**config.mk**
```make
export PLATFORM = asap7
export DESIGN_NAME = wb_stage
export DESIGN_NICKNAME = d
export VERILOG_FILES = /design/src/rtl/mips_pkg.sv /design/src/rtl/load_align.sv /design/src/rtl/wb_stage.sv
export SDC_FILE = /design/constraint.sdc
export NUM_CORES = 1
export LEC_CHECK = 0
export BUFFER_PORTS_ARGS = -buffer_cell BUFx2_ASAP7_75t_R
export CAP_MARGIN = 40
export CORE_UTILIZATION = 55
export CORNER = WC
export DETAILED_ROUTE_END_ITERATION = 8
export GPL_ROUTABILITY_DRIVEN = 0
export PLACE_DENSITY = 0.83
export SKIP_LAST_GASP = 1
export SLEW_MARGIN = 15
export SYNTH_ARGS = -nofsm -noshare
export SYNTH_HDL_FRONTEND = slang
export SYNTH_HIERARCHICAL = 1
export SYNTH_MINIMUM_KEEP_SIZE = 0
export SYNTH_SLANG_ARGS = --single-unit
```
**constraint.sdc**
```tcl
# times in ps, capacitances in fF
create_clock -name clk -period 1110 [get_ports clk]
set_input_delay 166.5 -clock clk [delete_from_list [all_inputs] [get_ports clk]]
set_output_delay 166.5 -clock clk [all_outputs]
set_load 10 [all_outputs]
```
**src/rtl/mips_pkg.sv**
```systemverilog
// Shared MIPS datapath constants: writeback selects, load encodings, default widths.
package mips_pkg;
    localparam int DW_DEF = 32;
    localparam int AW_DEF = 5;

    localparam logic [1:0] WB_SEL_ALU  = 2'b00;
    localparam logic [1:0] WB_SEL_LOAD = 2'b01;
    localparam logic [1:0] WB_SEL_LINK = 2'b10;

    localparam logic [2:0] LD_LW  = 3'b000;
    localparam logic [2:0] LD_LH  = 3'b001;
    localparam logic [2:0] LD_LHU = 3'b010;
    localparam logic [2:0] LD_LB  = 3'b011;
    localparam logic [2:0] LD_LBU = 3'b100;
endpackage

```
**src/rtl/load_align.sv**
```systemverilog
// Little-endian byte/half extraction and sign/zero extension of a raw memory word.
module load_align
    import mips_pkg::*;
#(
    parameter int DW = DW_DEF
) (
    input  logic [DW-1:0] i_word,
    input  logic [1:0]    i_addr_lo,
    input  logic [2:0]    i_load_type,
    output logic [DW-1:0] o_data
);
    logic [7:0]  w_byte;
    logic [15:0] w_half;

    always_comb begin
        case (i_addr_lo)
            2'd0:    w_byte = i_word[7:0];
            2'd1:    w_byte = i_word[15:8];
            2'd2:    w_byte = i_word[23:16];
            default: w_byte = i_word[31:24];
        endcase
        // Misaligned halves (addr_lo[0]=1) silently use the half picked by addr_lo[1].
        w_half = i_addr_lo[1] ? i_word[31:16] : i_word[15:0];
    end

    always_comb begin
        case (i_load_type)
            LD_LB:   o_data = {{(DW-8){w_byte[7]}}, w_byte};
            LD_LBU:  o_data = {{(DW-8){1'b0}}, w_byte};
            LD_LH:   o_data = {{(DW-16){w_half[15]}}, w_half};
            LD_LHU:  o_data = {{(DW-16){1'b0}}, w_half};
            default: o_data = i_word;
        endcase
    end
endmodule

```
**src/rtl/wb_stage.sv**
```systemverilog
// MEM/WB pipeline register, writeback mux, register-file write port, WB->ID forwarding
// and retired-instruction counter.
module wb_stage
    import mips_pkg::*;
#(
    parameter int DW          = DW_DEF,
    parameter int AW          = AW_DEF,
    parameter int SUPPRESS_R0 = 1,
    parameter int CNT_W       = 32
) (
    input  logic             clk,
    input  logic             rst,
    input  logic             stall,
    input  logic             flush,
    input  logic             in_valid,
    input  logic             in_reg_write,
    input  logic [1:0]       in_wb_sel,
    input  logic [2:0]       in_load_type,
    input  logic [1:0]       in_addr_lo,
    input  logic [AW-1:0]    in_dest,
    input  logic [DW-1:0]    in_alu_result,
    input  logic [DW-1:0]    in_mem_data,
    input  logic [DW-1:0]    in_pc_plus8,
    input  logic [AW-1:0]    id_addr1,
    input  logic [AW-1:0]    id_addr2,
    output logic             wr,
    output logic [AW-1:0]    addr3,
    output logic [DW-1:0]    data3,
    output logic             fwd_hit1,
    output logic             fwd_hit2,
    output logic [DW-1:0]    fwd_data1,
    output logic [DW-1:0]    fwd_data2,
    output logic [CNT_W-1:0] retired
);
    logic             r_valid;
    logic             r_reg_write;
    logic [1:0]       r_wb_sel;
    logic [2:0]       r_load_type;
    logic [1:0]       r_addr_lo;
    logic [AW-1:0]    r_dest;
    logic [DW-1:0]    r_alu;
    logic [DW-1:0]    r_mem;
    logic [DW-1:0]    r_pc8;
    logic [CNT_W-1:0] r_retired;

    logic [DW-1:0]    w_load;
    logic [DW-1:0]    w_wb_data;
    logic             w_r0_block;
    logic             w_wr;

    // Stall beats flush; a flush arriving during a stall is dropped.
    always_ff @(posedge clk or posedge rst) begin
        if (rst) begin
            r_valid     <= 1'b0;
            r_reg_write <= 1'b0;
            r_wb_sel    <= '0;
            r_load_type <= '0;
            r_addr_lo   <= '0;
            r_dest      <= '0;
            r_alu       <= '0;
            r_mem       <= '0;
            r_pc8       <= '0;
            r_retired   <= '0;
        end else if (!stall) begin
            if (r_valid)
                r_retired <= r_retired + CNT_W'(1);
            if (flush) begin
                r_valid     <= 1'b0;
                r_reg_write <= 1'b0;
            end else begin
                r_valid     <= in_valid;
                r_reg_write <= in_reg_write;
                r_wb_sel    <= in_wb_sel;
                r_load_type <= in_load_type;
                r_addr_lo   <= in_addr_lo;
                r_dest      <= in_dest;
                r_alu       <= in_alu_result;
                r_mem       <= in_mem_data;
                r_pc8       <= in_pc_plus8;
            end
        end
    end

    load_align #(.DW(DW)) u_load_align (
        .i_word      (r_mem),
        .i_addr_lo   (r_addr_lo),
        .i_load_type (r_load_type),
        .o_data      (w_load)
    );

    always_comb begin
        case (r_wb_sel)
            WB_SEL_LOAD: w_wb_data = w_load;
            WB_SEL_LINK: w_wb_data = r_pc8;
            default:     w_wb_data = r_alu;
        endcase
    end

    assign w_r0_block = (SUPPRESS_R0 != 0) && (r_dest == '0);
    assign w_wr       = r_valid && r_reg_write && !w_r0_block;

    assign wr      = w_wr;
    assign addr3   = r_dest;
    assign data3   = w_wb_data;
    assign retired = r_retired;

    // Same-cycle bypass: the register file has no write-before-read.
    assign fwd_hit1  = w_wr && (id_addr1 == r_dest);
    assign fwd_hit2  = w_wr && (id_addr2 == r_dest);
    assign fwd_data1 = fwd_hit1 ? w_wb_data : '0;
    assign fwd_data2 = fwd_hit2 ? w_wb_data : '0;
endmodule

```
Word level (Yosys, flattened, before mapping) --
Index checks and enable logic that the tools add are counted.
Operators by class: $add $sub $neg 1, equal/unequal tests 10, muxes and demuxes 8, bitwise gates (word level) 2, reduce and logical (&&, ||, !) cells 9
Operators with widths (count):
- $pmux 32 s4 | 1
- $mux 32 | 2
- $pmux 32 s2 | 1
- $add 32x1->32 const B | 1
- $pmux 8 s3 | 1
- $mux 16 | 1
- $eq 5x5->1 | 2
- $eq 3x2->1 const B | 2
- $logic_not 5->1 | 1
- $eq 2x1->1 const B | 2
- $eq 2x2->1 const B | 2
- $logic_and 1x1->1 | 4
- $reduce_and 2->1 | 2
- $eq 3x1->1 const B | 1
- $eq 3x3->1 const B | 1
- $logic_not 2->1 | 1
- $mux 1 | 2
- $not 1->1 | 2
- $logic_not 1->1 | 1
Storage, ports and cells: flip-flop bits (word level) 142, bits of input ports 124, output and inout port bits 136, word-level logic and storage cells 40

Logic depth before layout (Yosys ltp) --
Gate-level depths: netlist (run 1).
depth after elaboration 5, mapped depth 13, depth with buffers taken out 9

Modules after synthesis --
The synthesis (run 1) kept the hierarchy.
Modules (own cells, without submodules):
- wb_stage | times used 1, cells each 848, area each 115.430 um^2
- load_align | times used 1, cells each 167, area each 15.513 um^2

Least setup slack after synthesis (run 1) --
OpenSTA, ideal clock, no wires.
kind reg-to-output, start point register r_addr_lo[0], end point output port fwd_data1[22], data arrival time 599.5 ps, setup slack 344.0 ps, stages on the path, launching flop included 14, buffers on the path 4, cells stage by stage DFFASRHQNx1 -> INVx1 -> BUFx6f -> NAND2x1 -> OA211x2 -> OR5x1 -> BUFx6f -> NAND2x2 -> BUFx6f -> AO21x2 -> AO21x1 -> AO21x1 -> BUFx2 -> AND2x2
Between the ends: longest elaborated chain between the ends 5
Ends and longest elaborated chain:
- from (decl) | RTL line wb_stage.sv:39 | logic [1:0] r_addr_lo;
- from (signal assigned) | RTL line wb_stage.sv:75 | r_addr_lo <= in_addr_lo;
- $eq 2x2->1 (tied with other cells) | RTL line load_align.sv:16 | case (i_addr_lo)
- $pmux 8 s3 (*) | RTL line load_align.sv:16
- $pmux 32 s4 (*) | RTL line load_align.sv:27 | case (i_load_type)
- via w_load[22] | RTL line wb_stage.sv:46 | logic [DW-1:0] w_load;
- $pmux 32 s2 (*) | RTL line wb_stage.sv:92 | case (r_wb_sel)
- via data3[22] | RTL line wb_stage.sv:28 | output logic [DW-1:0] data3,
- $mux 32 (*) | RTL line wb_stage.sv:110 | assign fwd_data1 = fwd_hit1 ? w_wb_data : '0;
- to (decl) | RTL line wb_stage.sv:31 | output logic [DW-1:0] fwd_data1,
Mark *: on every way through the listed nets, which the timed path passes. The rest lies on a longest branch.

Worst setup path in the final report (run 1) --
start point register r_addr_lo[0], end point output port fwd_data2[26]
Between the ends: longest elaborated chain between the ends 5
Ends and longest elaborated chain:
- $eq 2x2->1 (tied with other cells) | RTL line load_align.sv:16
- $pmux 8 s3 (*) | RTL line load_align.sv:16
- $pmux 32 s4 (*) | RTL line load_align.sv:27
- via w_load[26] | RTL line wb_stage.sv:46
- $pmux 32 s2 (*) | RTL line wb_stage.sv:92
- $mux 32 (*) | RTL line wb_stage.sv:111 | assign fwd_data2 = fwd_hit2 ? w_wb_data : '0;
- to (decl) | RTL line wb_stage.sv:32 | output logic [DW-1:0] fwd_data2,
Marks and branches as above.

==> results of run 1 <==
==> layout by cell type, fill, tap and decap left out, drive strengths merged <==
| cell type | instances |
|---|---|
| BUF | 295 |
| INV | 155 |
| DFFASRHQN | 142 |
| TIEHI | 142 |
| OA21 | 117 |
| AND2 | 108 |
| OR3 | 91 |
| AO21 | 76 |
| NAND2 | 73 |
| OA211 | 39 |
| AO221 | 25 |
| XNOR2 | 22 |
| OR4 | 14 |
| NOR2 | 14 |
| XOR2 | 12 |
| OAI21 | 11 |
| AO22 | 10 |
| CKINVDC | 6 |
| AND3 | 4 |
| OR2 | 3 |
| OR5 | 3 |
| AND4 | 2 |
| AOI211 | 1 |
| AO222 | 1 |
==> worst reg2reg max path: stages (launching register included) <==
cell         delay, ps
DFFASRHQNx1        115
OR4x1               94
OR4x1               72
OR3x1               88
OR5x1               92
XNOR2x1             21
==> sequential cells by signal (all words and copies together), names as in the netlist <==
signal,count
r_reg_write,1
r_pc8,32
r_valid,1
addr3,5
r_mem,32
r_wb_sel,2
r_alu,32
r_addr_lo,2
r_load_type,3
retired,32
==> synth_stat cells (14+ instances only) <==
| master | n | share of area, % |
|---|---|---|
| NAND2x1 | 72 | 4.8 |
| OA211x2 | 39 | 3.5 |
| DFFASRHQNx1 | 142 | 41 |
| XNOR2x2 | 16 | 2.0 |
| OR4x1 | 14 | 1.1 |
| AO221x1 | 25 | 2.8 |
| OA21x2 | 117 | 9.1 |
| INVx1 | 145 | 4.8 |
| AND2x2 | 108 | 7.2 |
| NOR2x1 | 14 | 0.94 |
| AO21x1 | 66 | 4.4 |
| OR3x1 | 91 | 6.1 |
| BUFx2 | 96 | 5.3 |
==> per-layer routing <==
| metal | GRT usage (%) | routed length [um] |
|---|---|---|
| M7 | 0 | 0 |
| M3 | 23.22 | 1442 |
| M2 | 29.55 | 1067 |
| M6 | 0 | 1 |
| M5 | 5.335 | 215 |
| M4 | 4.226 | 443 |
==> metrics by stage <==
stage	total power, mW	worst slack [ps]
2_1_floorplan	0.2958	266.0
3_3_place_gp	0.3174	241.1
3_5_place_dp	0.3192	228.4
4_1_cts	0.4328	90.00
5_1_grt	0.4467	51.41
6_report	0.4335	88.97
==> worst paths after layout <==
check,endpoint,slack [ps]
max,fwd_data2[26],89
min,r_valid$_DFFE_PP0N_,69
max reg2reg,retired[26]$_DFFE_PP0P_,592
min reg2reg,r_pc8[27]$_DFFE_PP0P_,104
max in group asynchronous,r_pc8[12]$_DFFE_PP0P_,797
min in group asynchronous,r_pc8[20]$_DFFE_PP0P_,95
==> final cells by class <==
class / instances / area, sq um
clock buffers: 17 / 3.368
clock inverters: 15 / 2.974
fillers: 1264 / 72.59
inverters: 146 / 6.444
multi-input cells: 626 / 63.09
flip-flops and latches: 142 / 53.83
well taps: 112 / 3.266
tie cells: 142 / 6.211
repair buffers: 278 / 20.92
==> power groups by stage <==
| stage | Combinational (mW) | Clock (mW) | Sequential, mW |
|---|---|---|---|
| floorplan | 0.159 | 0 | 0.136 |
| global placement | 0.181 | 0 | 0.137 |
| detailed placement | 0.182 | 0 | 0.137 |
| CTS | 0.183 | 0.115 | 0.135 |
| global route | 0.191 | 0.120 | 0.136 |
| finish | 0.184 | 0.115 | 0.135 |
==> logic make-up (layout without fill, tap and decap cells) <==
family / count (synthesis) / count (layout) / synth area share (%)
buffers and inverters: 246 / 456 / 10.68
flip-flops: 142 / 142 / 41.11
other: 1 / 142 / 0.03340
XOR/XNOR: 34 / 34 / 4.231
AND/OR/NAND/NOR: 312 / 312 / 21.13
AO/OA/AOI/OAI: 280 / 280 / 22.81
==> results.txt, run 1 <==
Worst EP arrival: 855 ps
origin of the worst min-delay path: in_valid
switching share of power: 41.35%
vias: 10,480
relative slew slack: 27.57%
largest net degree at the start of global routing: 64
Core Area: 232.7 sq um
Worst Clk Skew: 9.560 ps
Util after Layout: 68.80%
clk slew on worst S/H paths: 26 ps
first-pass GRT wire length: 4871 um
DRT iter0 DRCs: 282
Num Clock Sinks: 142
hold depth: 2
Seq pwr share: 31.1%
Clk pwr share: 26.5%
Final setup viols: 0
H-tree levels: 4
Final Cycle Share: 91.98%
overall routing resource usage: 12.56%
Final ANT Viol Nets: 0
dpl cell area: 152.9 sq um
CP Class: reg -> out
P_int: 0.2526 mW
routed wire length per instance: 2.144 um
CP Capture Type: output pin
max-slew violation count: 0
Critical Path Source Type: flop
critical path's largest stage delay: 134 ps
Placed Cells: 1,442
post-CTS resize count: 0
Synth warnings: 33
Starting Density: 56.27%
drt total wl: 3169 um
share of the yosys chip area belonging to registers: 41.11%
share of post-route cells with drive strength above 1: 45.31%
CP top delay family: simple AND/OR/NAND/NOR gates
Min-Delay Path Class: in -> reg
Worst IR Drop VDD: 1.148 mV
RSZ-0062 raised after global routing: no
Slowest cell on crit path: OR5x1
# DRC: 0
power per cell area: 2707 mW/mm^2
Post-CTS Setup Bufs: 0
CTS tree: done
Crit path required time: 944 ps
hold buffer count at CTS: 0
Num CTS Buffers: 17
Net Switching: 0.1792 mW
setup TNS: 0 ps
FMAX: 979.4 MHz
I/O pins: 260
row cnt: 56
DR pass1 iterations: 4
Die X-Extent: 17.43 um
Root Buffer: BUFx4
CP startpoint: r_addr_lo[0]$_DFFE_PP0P_
Avg Cell Area, Syn: 0.1290 sq um
reg2reg start: retired[9]$_DFFE_PP0P_
Fin Hold WS: 68.51 ps
CTS max path bufs: 2
number of diodes: 0
Post-synth ARST share: 100.0%
Seq cells post-synth: 142
Buf+Inv Stages, Crit Path: 4
Post-Synthesis Cells: 1,015
Post-DP HPWL: 2411 um
status: finished, final reports clean
Layout Nets: 1,477
Post-Syn Area: 130.9 sq um
Synth-to-Final Area Change: 22.27%
Worst Path Max Fanout: 18
actual transition at the worst max-transition pin: 231.8 ps
Port Buffers: 259
die height: 17.43 um
fin crit period: 1021 ps
vias in the first global route: 9,410
Vias/cell: 7.087
combinational share of power: 42.4%
leak pwr: 1647 nW
Overflow after GRT: 0
top_reg_cell synth: DFFASRHQNx1
worst skew pair latency: 128 ps
design area: 160.1 sq um
DIE AREA: 303.8 sq um
critical path depth in cells: 11
Register-to-Register Path Depth: 5
Max Cap Viol: 0
CP Cell Sequence: INVx1, BUFx2, INVx2, AOI211x1, OR5x1, NAND2x2, AO21x2, AO21x1, AO21x1, AND2x2, BUFx2
Cell variety after synth: 28
post-route insts no fill: 1,478
Fin. Hold Viols: 0
(Power assumes the default switching activity.)
==> run 2: changes to the inputs <==
CAP_MARGIN = 0   (was 40)
SYNTH_HIERARCHICAL = not set   (was 1)
SYNTH_MINIMUM_KEEP_SIZE = not set   (was 0)
==> run 2 against run 1 <==
Highest routed layer is now M5. Combinational power shrank 7%. Synthesized cell count shrank 14%. Critical path depth shrank 4. Die area shrank 3.2%. Worst setup slack gained 130 ps. Core utilization grew 1.8 points. Register-to-register slack gained 4 ps.
==> results.txt, run 2 <==
Synth warnings: 1 (-97%)
DR pass1 iterations: 4 (unchanged)
DIE AREA: 294.0 sq um (-3.2%)
top_reg_cell synth: DFFASRHQNx1
total power: 0.4307 mW (-0.63%)
Compound-Gate Fraction of Synth Area: 25.25% (+2.4 points)
Die X-Extent: 17.15 um (-1.6%)
Worst EP arrival: 724 ps (-131 ps)
DRT iter0 DRCs: 277 (-1.8%)
Max Cap Viol: 0 (unchanged)
dpl cell area: 150.7 sq um (-1.4%)
design area: 158.4 sq um (-1.0%)
setup TNS: 0 ps (unchanged)
DRT M2 WL: 1024 um (-4.0%)
Num CTS Buffers: 17 (unchanged)
CP Class: reg -> out
clk slew on worst S/H paths: 25 ps (about the same)
RSZ-0062 raised after global routing: no
hold buffer count at CTS: 0 (unchanged)
Starting Density: 56.19% (-0.077 points)
Synth top area share: 42.66% (+1.6 points)
Overflow after GRT: 0 (unchanged)
Min-Delay Path Class: in -> reg
# DRC: 0 (unchanged)
Root Buffer: BUFx4
Post-DP HPWL: 2322 um (-3.7%)
Final Cycle Share: 80.18% (-12 points)
simple-gate share of the synthesized area: 21.75% (+0.61 points)
largest family of logic cells by synthesized area: compound AO/OA/AOI/OAI gates
Placed Cells: 1,329 (-7.8%)
FMAX: 1124 MHz (+15%)
first-pass GRT wire length: 4638 um (-4.8%)
Post-synth ARST share: 100.0% (unchanged)
Fin. Hold Viols: 0 (unchanged)
Post-Synthesis Cells: 872 (-14%)
Worst Hold End: r_valid$_DFFE_PP0N_
Port Buffers: 259 (unchanged)
fin crit period: 890.0 ps (-131.0 ps)
CTS tree: done
xor-xnor portion of the synthesized cell area: 4.391% (+0.16 points)
actual transition at the worst max-transition pin: 257.4 ps (+25.65 ps)
share of post-route cells with drive strength above 1: 47.33% (+2.0 points)
number of fill cells: 1,160 (-8.2%)
row cnt: 55 (-1.8%)
most area-consuming cells after synthesis: DFFASRHQNx1 (43%), OA21x2 (12%), NAND2x1 (6.7%), OA31x2 (3.8%), OR3x1 (3.7%)
power per cell area: 2719 mW/mm^2 (+0.43%)
largest net degree at the start of global routing: 88 (+38%)
Layout Nets: 1,364 (-7.7%)
Post-Syn Area: 126.2 sq um (-3.6%)
reg-to-reg endpoint: retired[31]$_DFFE_PP0P_
Worst Path Max Fanout: 23 (+5)
status: finished, final reports clean
Worst Clk Skew: 11.59 ps (+2.034 ps)
Commonest cells post-synth: OA21x2 (152), DFFASRHQNx1 (142), NAND2x1 (97), INVx1 (61), BUFx2 (60)
Post-CTS Setup Bufs: 0 (unchanged)
Util after Layout: 70.56% (+1.8 points)
origin of the worst min-delay path: in_valid
I/O pins: 260 (unchanged)
commonest non-fill, non-tap cell in the layout: BUFx2
Critical Path Source Type: flop
share of the yosys chip area belonging to registers: 42.66% (+1.6 points)
overall routing resource usage: 12.31% (-0.25 points)
CTS max path bufs: 2 (unchanged)
FF-to-FF setup slack: 597 ps (+4 ps)
hold depth: 2 (unchanged)
Final ANT Viol Nets: 0 (unchanged)
footprint of the multi-input gates: 64.97 sq um (+3.0%)
Avg Cell Area, Syn: 0.1447 sq um (+12%)
Final setup viols: 0 (unchanged)
routed wire length per instance: 2.236 um (+4.3%)
DR WL M4: 483 um (+9.0%)
Vias/cell: 7.096 (+0.12%)
Seq. cell area: 53.83 sq um (unchanged)
max-slew violation count: 0 (unchanged)
post-synthesis adder-cell area fraction: 0.1040% (+0.10 points)
Synth-to-Final Area Change: 25.56%
reg2reg start: r_valid$_DFFE_PP0N_
die height: 17.15 um (-1.6%)
Num Clock Sinks: 142 (unchanged)
drt total wl: 3047 um (-3.8%)
relative slew slack: 19.56% (-8.0 points)
Crit path required time: 944 ps (about the same)
Worst IR Drop VDD: 1.085 mV (-5.5%)
most frequent cells in the layout: BUFx2 (265), OA21x2 (152), DFFASRHQNx1 (142), TIEHIx1 (142), NAND2x1 (97)
area leader, netlist: DFFASRHQNx1
most frequent cell after synthesis: OA21x2
vias: 9,672 (-7.7%)
post-route insts no fill: 1,363 (-7.8%)
Cell variety after synth: 39 (+39%)
DR WL M3: 1394 um (-3.3%)
Seq cells post-synth: 142 (unchanged)
Register-to-Register Path Depth: 5 (unchanged)
vias in the first global route: 8,768 (-6.8%)
H-tree levels: 4 (unchanged)
CP Capture Type: output pin
number of diodes: 0 (unchanged)
worst skew pair latency: 127 ps (about the same)
leak pwr: 1580 nW (-4.1%)
post-CTS resize count: 0 (unchanged)
Core Area: 224.5 sq um (-3.5%)
[run 2: changes by cell type after synthesis, sizes merged, moves of 29 or more]
cell | before | now
OR3 | 91 | 55
BUF | 100 | 62
AND2 | 108 | 43
AO21 | 76 | 16
INV | 146 | 62
OA211 | 39 | 10
OA21 | 117 | 152
[run 2: critical path, cell delays in order, from the launching register on]
cell         delay (ps)
DFFASRHQNx1          99
BUFx2                81
NOR2x1               26
AO21x1               32
AND4x1              150
OA31x2              102
OA21x2               38
BUFx2                58
[run 2: cells by family (layout without fill, tap and decap cells)]
group | Yosys count | in the layout
xor+xnor | 34 | 34
flops | 142 | 142
other cells | 1 | 142
fa+ha+maj | 1 | 1
buf+inv | 124 | 364
compound gates | 268 | 268
simple gates | 302 | 302
[run 2: power by group]
part	leakage (nW)	switching, mW	internal (mW)
Clock	103	0.0565	0.0605
Sequential	374	0.0175	0.124
Combinational	1100	0.106	0.0652
[run 2: per-stage QoR]
step                      worst slack [ps]  hold WS (ps)
final                                220.0         70.01
after global routing                 199.1         62.18
after floorplan                      266.0         86.66
after global placement               342.9         92.80
after CTS                            226.5         66.96
after detailed placement             335.4         92.40
[run 2: cell type report]
| cell class | count | share of cell area [%] |
|---|---|---|
| Clock inverter | 14 | 2.227 |
| Clock buffer | 18 | 2.255 |
| Sequential cell | 142 | 33.98 |
| Multi-Input combinational cell | 605 | 41.01 |
| Inverter | 62 | 1.749 |
| Tap cell | 110 | 2.025 |
| Tie cell | 142 | 3.920 |
| Timing Repair Buffer | 270 | 12.84 |
[run 2: how the worst max path moves through the flow]
stage	startpoint	cells after the start	to	slack (ps)
2_1_floorplan	rst	1	addr3[0]$_DFFE_PP0P_	266
3_3_place_gp	id_addr1[1]	7	fwd_data1[29]	343
3_5_place_dp	id_addr1[1]	7	fwd_data1[9]	335
4_1_cts	r_addr_lo[1]$_DFFE_PP0P_	7	fwd_data2[31]	227
5_1_grt	r_addr_lo[1]$_DFFE_PP0P_	7	fwd_data2[31]	199
6_report	r_addr_lo[1]$_DFFE_PP0P_	7	fwd_data2[31]	220
[run 2: routing by layer]
layer	track usage, %	part of all wire [%]
M2	27.77	34
M3	22.72	46
M4	6.388	16
M5	4.219	4.7
M6	0	0
M7	0	0
==> run 3: changes to the inputs <==
CORE_UTILIZATION = 49   (was 55)
PLACE_DENSITY = 0.78   (was 0.83)
clock period = 780 ps   (was 1110 ps; I/O delays follow)
==> run 3 against run 2 <==
Flip-flop and latch count did not move. Register-to-register slack got worse by 330 ps. Clock power rose by 46%. Sequential power rose by 42%. Total power rose by 44%. Worst setup slack got worse by 200 ps. Non-clock buffer count rose by 11. First-iteration DRC count rose by 12%. Worst hold slack got worse by 49 ps. Clock-buffer cell count rose by 2. Via count rose by 2.2%. Critical path type unchanged. Critical endpoint is now fwd_data2[19]. Largest power group unchanged.
==> results.txt, run 3 (synthesized netlist as in run 2, its figures left out) <==
status: finished, final reports clean
Synth-to-Final Area Change: 25.81%
drt total wl: 3282 um (+7.7%)
DRT iter0 DRCs: 311 (+12%)
hold buffer count at CTS: 0 (unchanged)
Seq pwr share: 32.3% (-0.5 points)
Critical Path Source Type: flop
Util after Layout: 62.35% (-8.2 points)
DIE AREA: 325.7 sq um (+11%)
fin crit period: 758.8 ps
Worst Clk Skew: 8.868 ps (-2.727 ps)
Final setup viols: 0 (unchanged)
Worst Path Max Fanout: 16 (-30%)
dpl cell area: 151.6 sq um (+0.63%)
Overflow after GRT: 0 (unchanged)
Num CTS Buffers: 17 (unchanged)
Root Buffer: BUFx4
Layout Nets: 1,376 (+0.88%)
# DRC: 0 (unchanged)
Fin. Hold Viols: 0 (unchanged)
FMAX: 1318 MHz
most used cell, CP: BUFx2
CTS tree: done
FF-to-FF setup slack: 270 ps (-326 ps)
total power: 0.6201 mW (+44%)
vias: 9,882 (+2.2%)
Num Clock Sinks: 142 (unchanged)
Core Area: 254.6 sq um (+13%)
I/O pins: 260 (unchanged)
clk slew on worst S/H paths: 26 ps (about the same)
most frequent cells in the layout: BUFx2 (269), OA21x2 (153), DFFASRHQNx1 (142), TIEHIx1 (142), NAND2x1 (96)
design area: 158.7 sq um (+0.20%)
CP Cell Sequence: BUFx3, NOR2x1, AO21x1, AND4x1, BUFx2, OA31x2, OA21x2, BUFx2
P_int: 0.3610 mW (+45%)
share of post-route cells with drive strength above 1: 48.06% (+0.74 points)
Vias/cell: 7.145 (+0.69%)
Post-DP HPWL: 2491 um (+7.3%)
row cnt: 59 (+7.3%)
Crit path required time: 663 ps (-280 ps)
CTS max path bufs: 2 (unchanged)
Slowest cell on crit path: DFFASRHQNx1
CP Class: reg -> out
leak pwr: 1598 nW (+1.1%)
overall routing resource usage: 11.80% (-0.51 points)
vias in the first global route: 8,842 (+0.84%)
Max Cap Viol: 0 (unchanged)
Final Cycle Share: 97.28%
worst skew pair latency: 127 ps (about the same)
H-tree levels: 4 (unchanged)
max-slew violation count: 0 (unchanged)
RSZ-0062 raised after global routing: no
largest net degree at the start of global routing: 83 (-5.7%)
die height: 18.05 um (+5.2%)
Die X-Extent: 18.05 um (+5.2%)
DR pass1 iterations: 4 (unchanged)
first-pass GRT wire length: 4804 um (+3.6%)
switching share of power: 41.52% (-0.26 points)
Clk pwr share: 27.5% (+0.3 points)
setup TNS: 0 ps (unchanged)
number of diodes: 0 (unchanged)
Worst IR Drop VDD: 1.861 mV (+72%)
critical path's largest stage delay: 121 ps (-29 ps)
Final ANT Viol Nets: 0 (unchanged)
CP Capture Type: output pin
pre-CTS setup slack: 117.5 ps (-217.9 ps)
Min-Delay Path Class: in -> reg
combinational share of power: 40.2% (+0.2 points)
Net Switching: 0.2575 mW (+43%)
power per cell area: 3906 mW/mm^2 (+44%)
actual transition at the worst max-transition pin: 227.3 ps (-30.11 ps)
Port Buffers: 259 (unchanged)
commonest non-fill, non-tap cell in the layout: BUFx2
relative slew slack: 28.97% (+9.4 points)
Starting Density: 49.55% (-6.6 points)
Worst Slack Setup Final: 21.21 ps (-198.8 ps)
routed wire length per instance: 2.373 um (+6.2%)
Worst EP arrival: 642 ps (-82 ps)
-- run 3: cell types whose count changed in the layout (fill, tap and decap cells not counted), sizes merged --
cell / previous run / this run
BUF: 288 / 301
CKINVDC: 9 / 5
INV: 67 / 69
OA21: 152 / 153
-- run 3: power by group through the flow --
stage               sequential [mW]  clock [mW]  combinational [mW]
floorplan                     0.199           0               0.203
global placement              0.204           0               0.243
detailed placement            0.204           0               0.245
CTS                           0.201       0.171               0.247
global route                  0.202       0.178               0.257
finish                        0.200       0.171               0.249
-- run 3: worst paths after layout --
kind                                           from                       to  depth (start not counted)
setup / recovery           r_addr_lo[1]$_DFFE_PP0P_            fwd_data2[19]                          8
hold / removal                             in_valid      r_valid$_DFFE_PP0N_                          2
setup reg to reg                r_valid$_DFFE_PP0N_  retired[31]$_DFFE_PP0P_                          5
hold reg to reg             retired[14]$_DFFE_PP0P_  retired[14]$_DFFE_PP0P_                          1
max in group asynchronous                       rst    r_mem[11]$_DFFE_PP0P_                          3
min in group asynchronous                       rst  retired[21]$_DFFE_PP0P_                          2
-- run 3: layout make-up --
class | count | area, sq um
multi-input combinational | 606 | 65.19
tap | 118 | 3.441
sequential | 142 | 53.83
clock buffer | 20 | 3.951
tie | 142 | 6.211
clock inverter | 12 | 2.420
inverter | 62 | 2.814
fill | 1320 | 95.88
timing repair buffer | 281 | 20.89
-- run 3: worst max-delay path: cells and delay by family, from the launching register on --
| kind | cells | cell delay, ps |
|---|---|---|
| AOI/OAI and AO/OA | 3 | 143 |
| buffers and inverters | 3 | 183 |
| DFF | 1 | 121 |
| and+or+nand+nor | 2 | 63 |
-- run 3: what timing repair did --
item,in CTS,in global routing
setup endpoints to repair,51,72
cloned,0,1
gates resized for setup,0,4
hold endpoints to repair,0,0
setup buffers,5,1
-- run 3: stage by stage --
stage / hold slack, ps / instances
after floorplan: 86.66 / 1013
after global placement: 92.78 / 1342
after detailed placement: 92.04 / 1344
after CTS: 16.10 / 1381
after global routing: 12.94 / 1383
final: 20.98 / 1383
-- run 3: per-layer routing --
metal | wire (um) | part of all wire [%] | track usage (%)
M5 | 142 | 4.3 | 3.611
M3 | 1495 | 46 | 22.16
M7 | 0 | 0 | 0
M2 | 1130 | 34 | 26.92
M4 | 514 | 16 | 5.829
M6 | 0 | 0 | 0
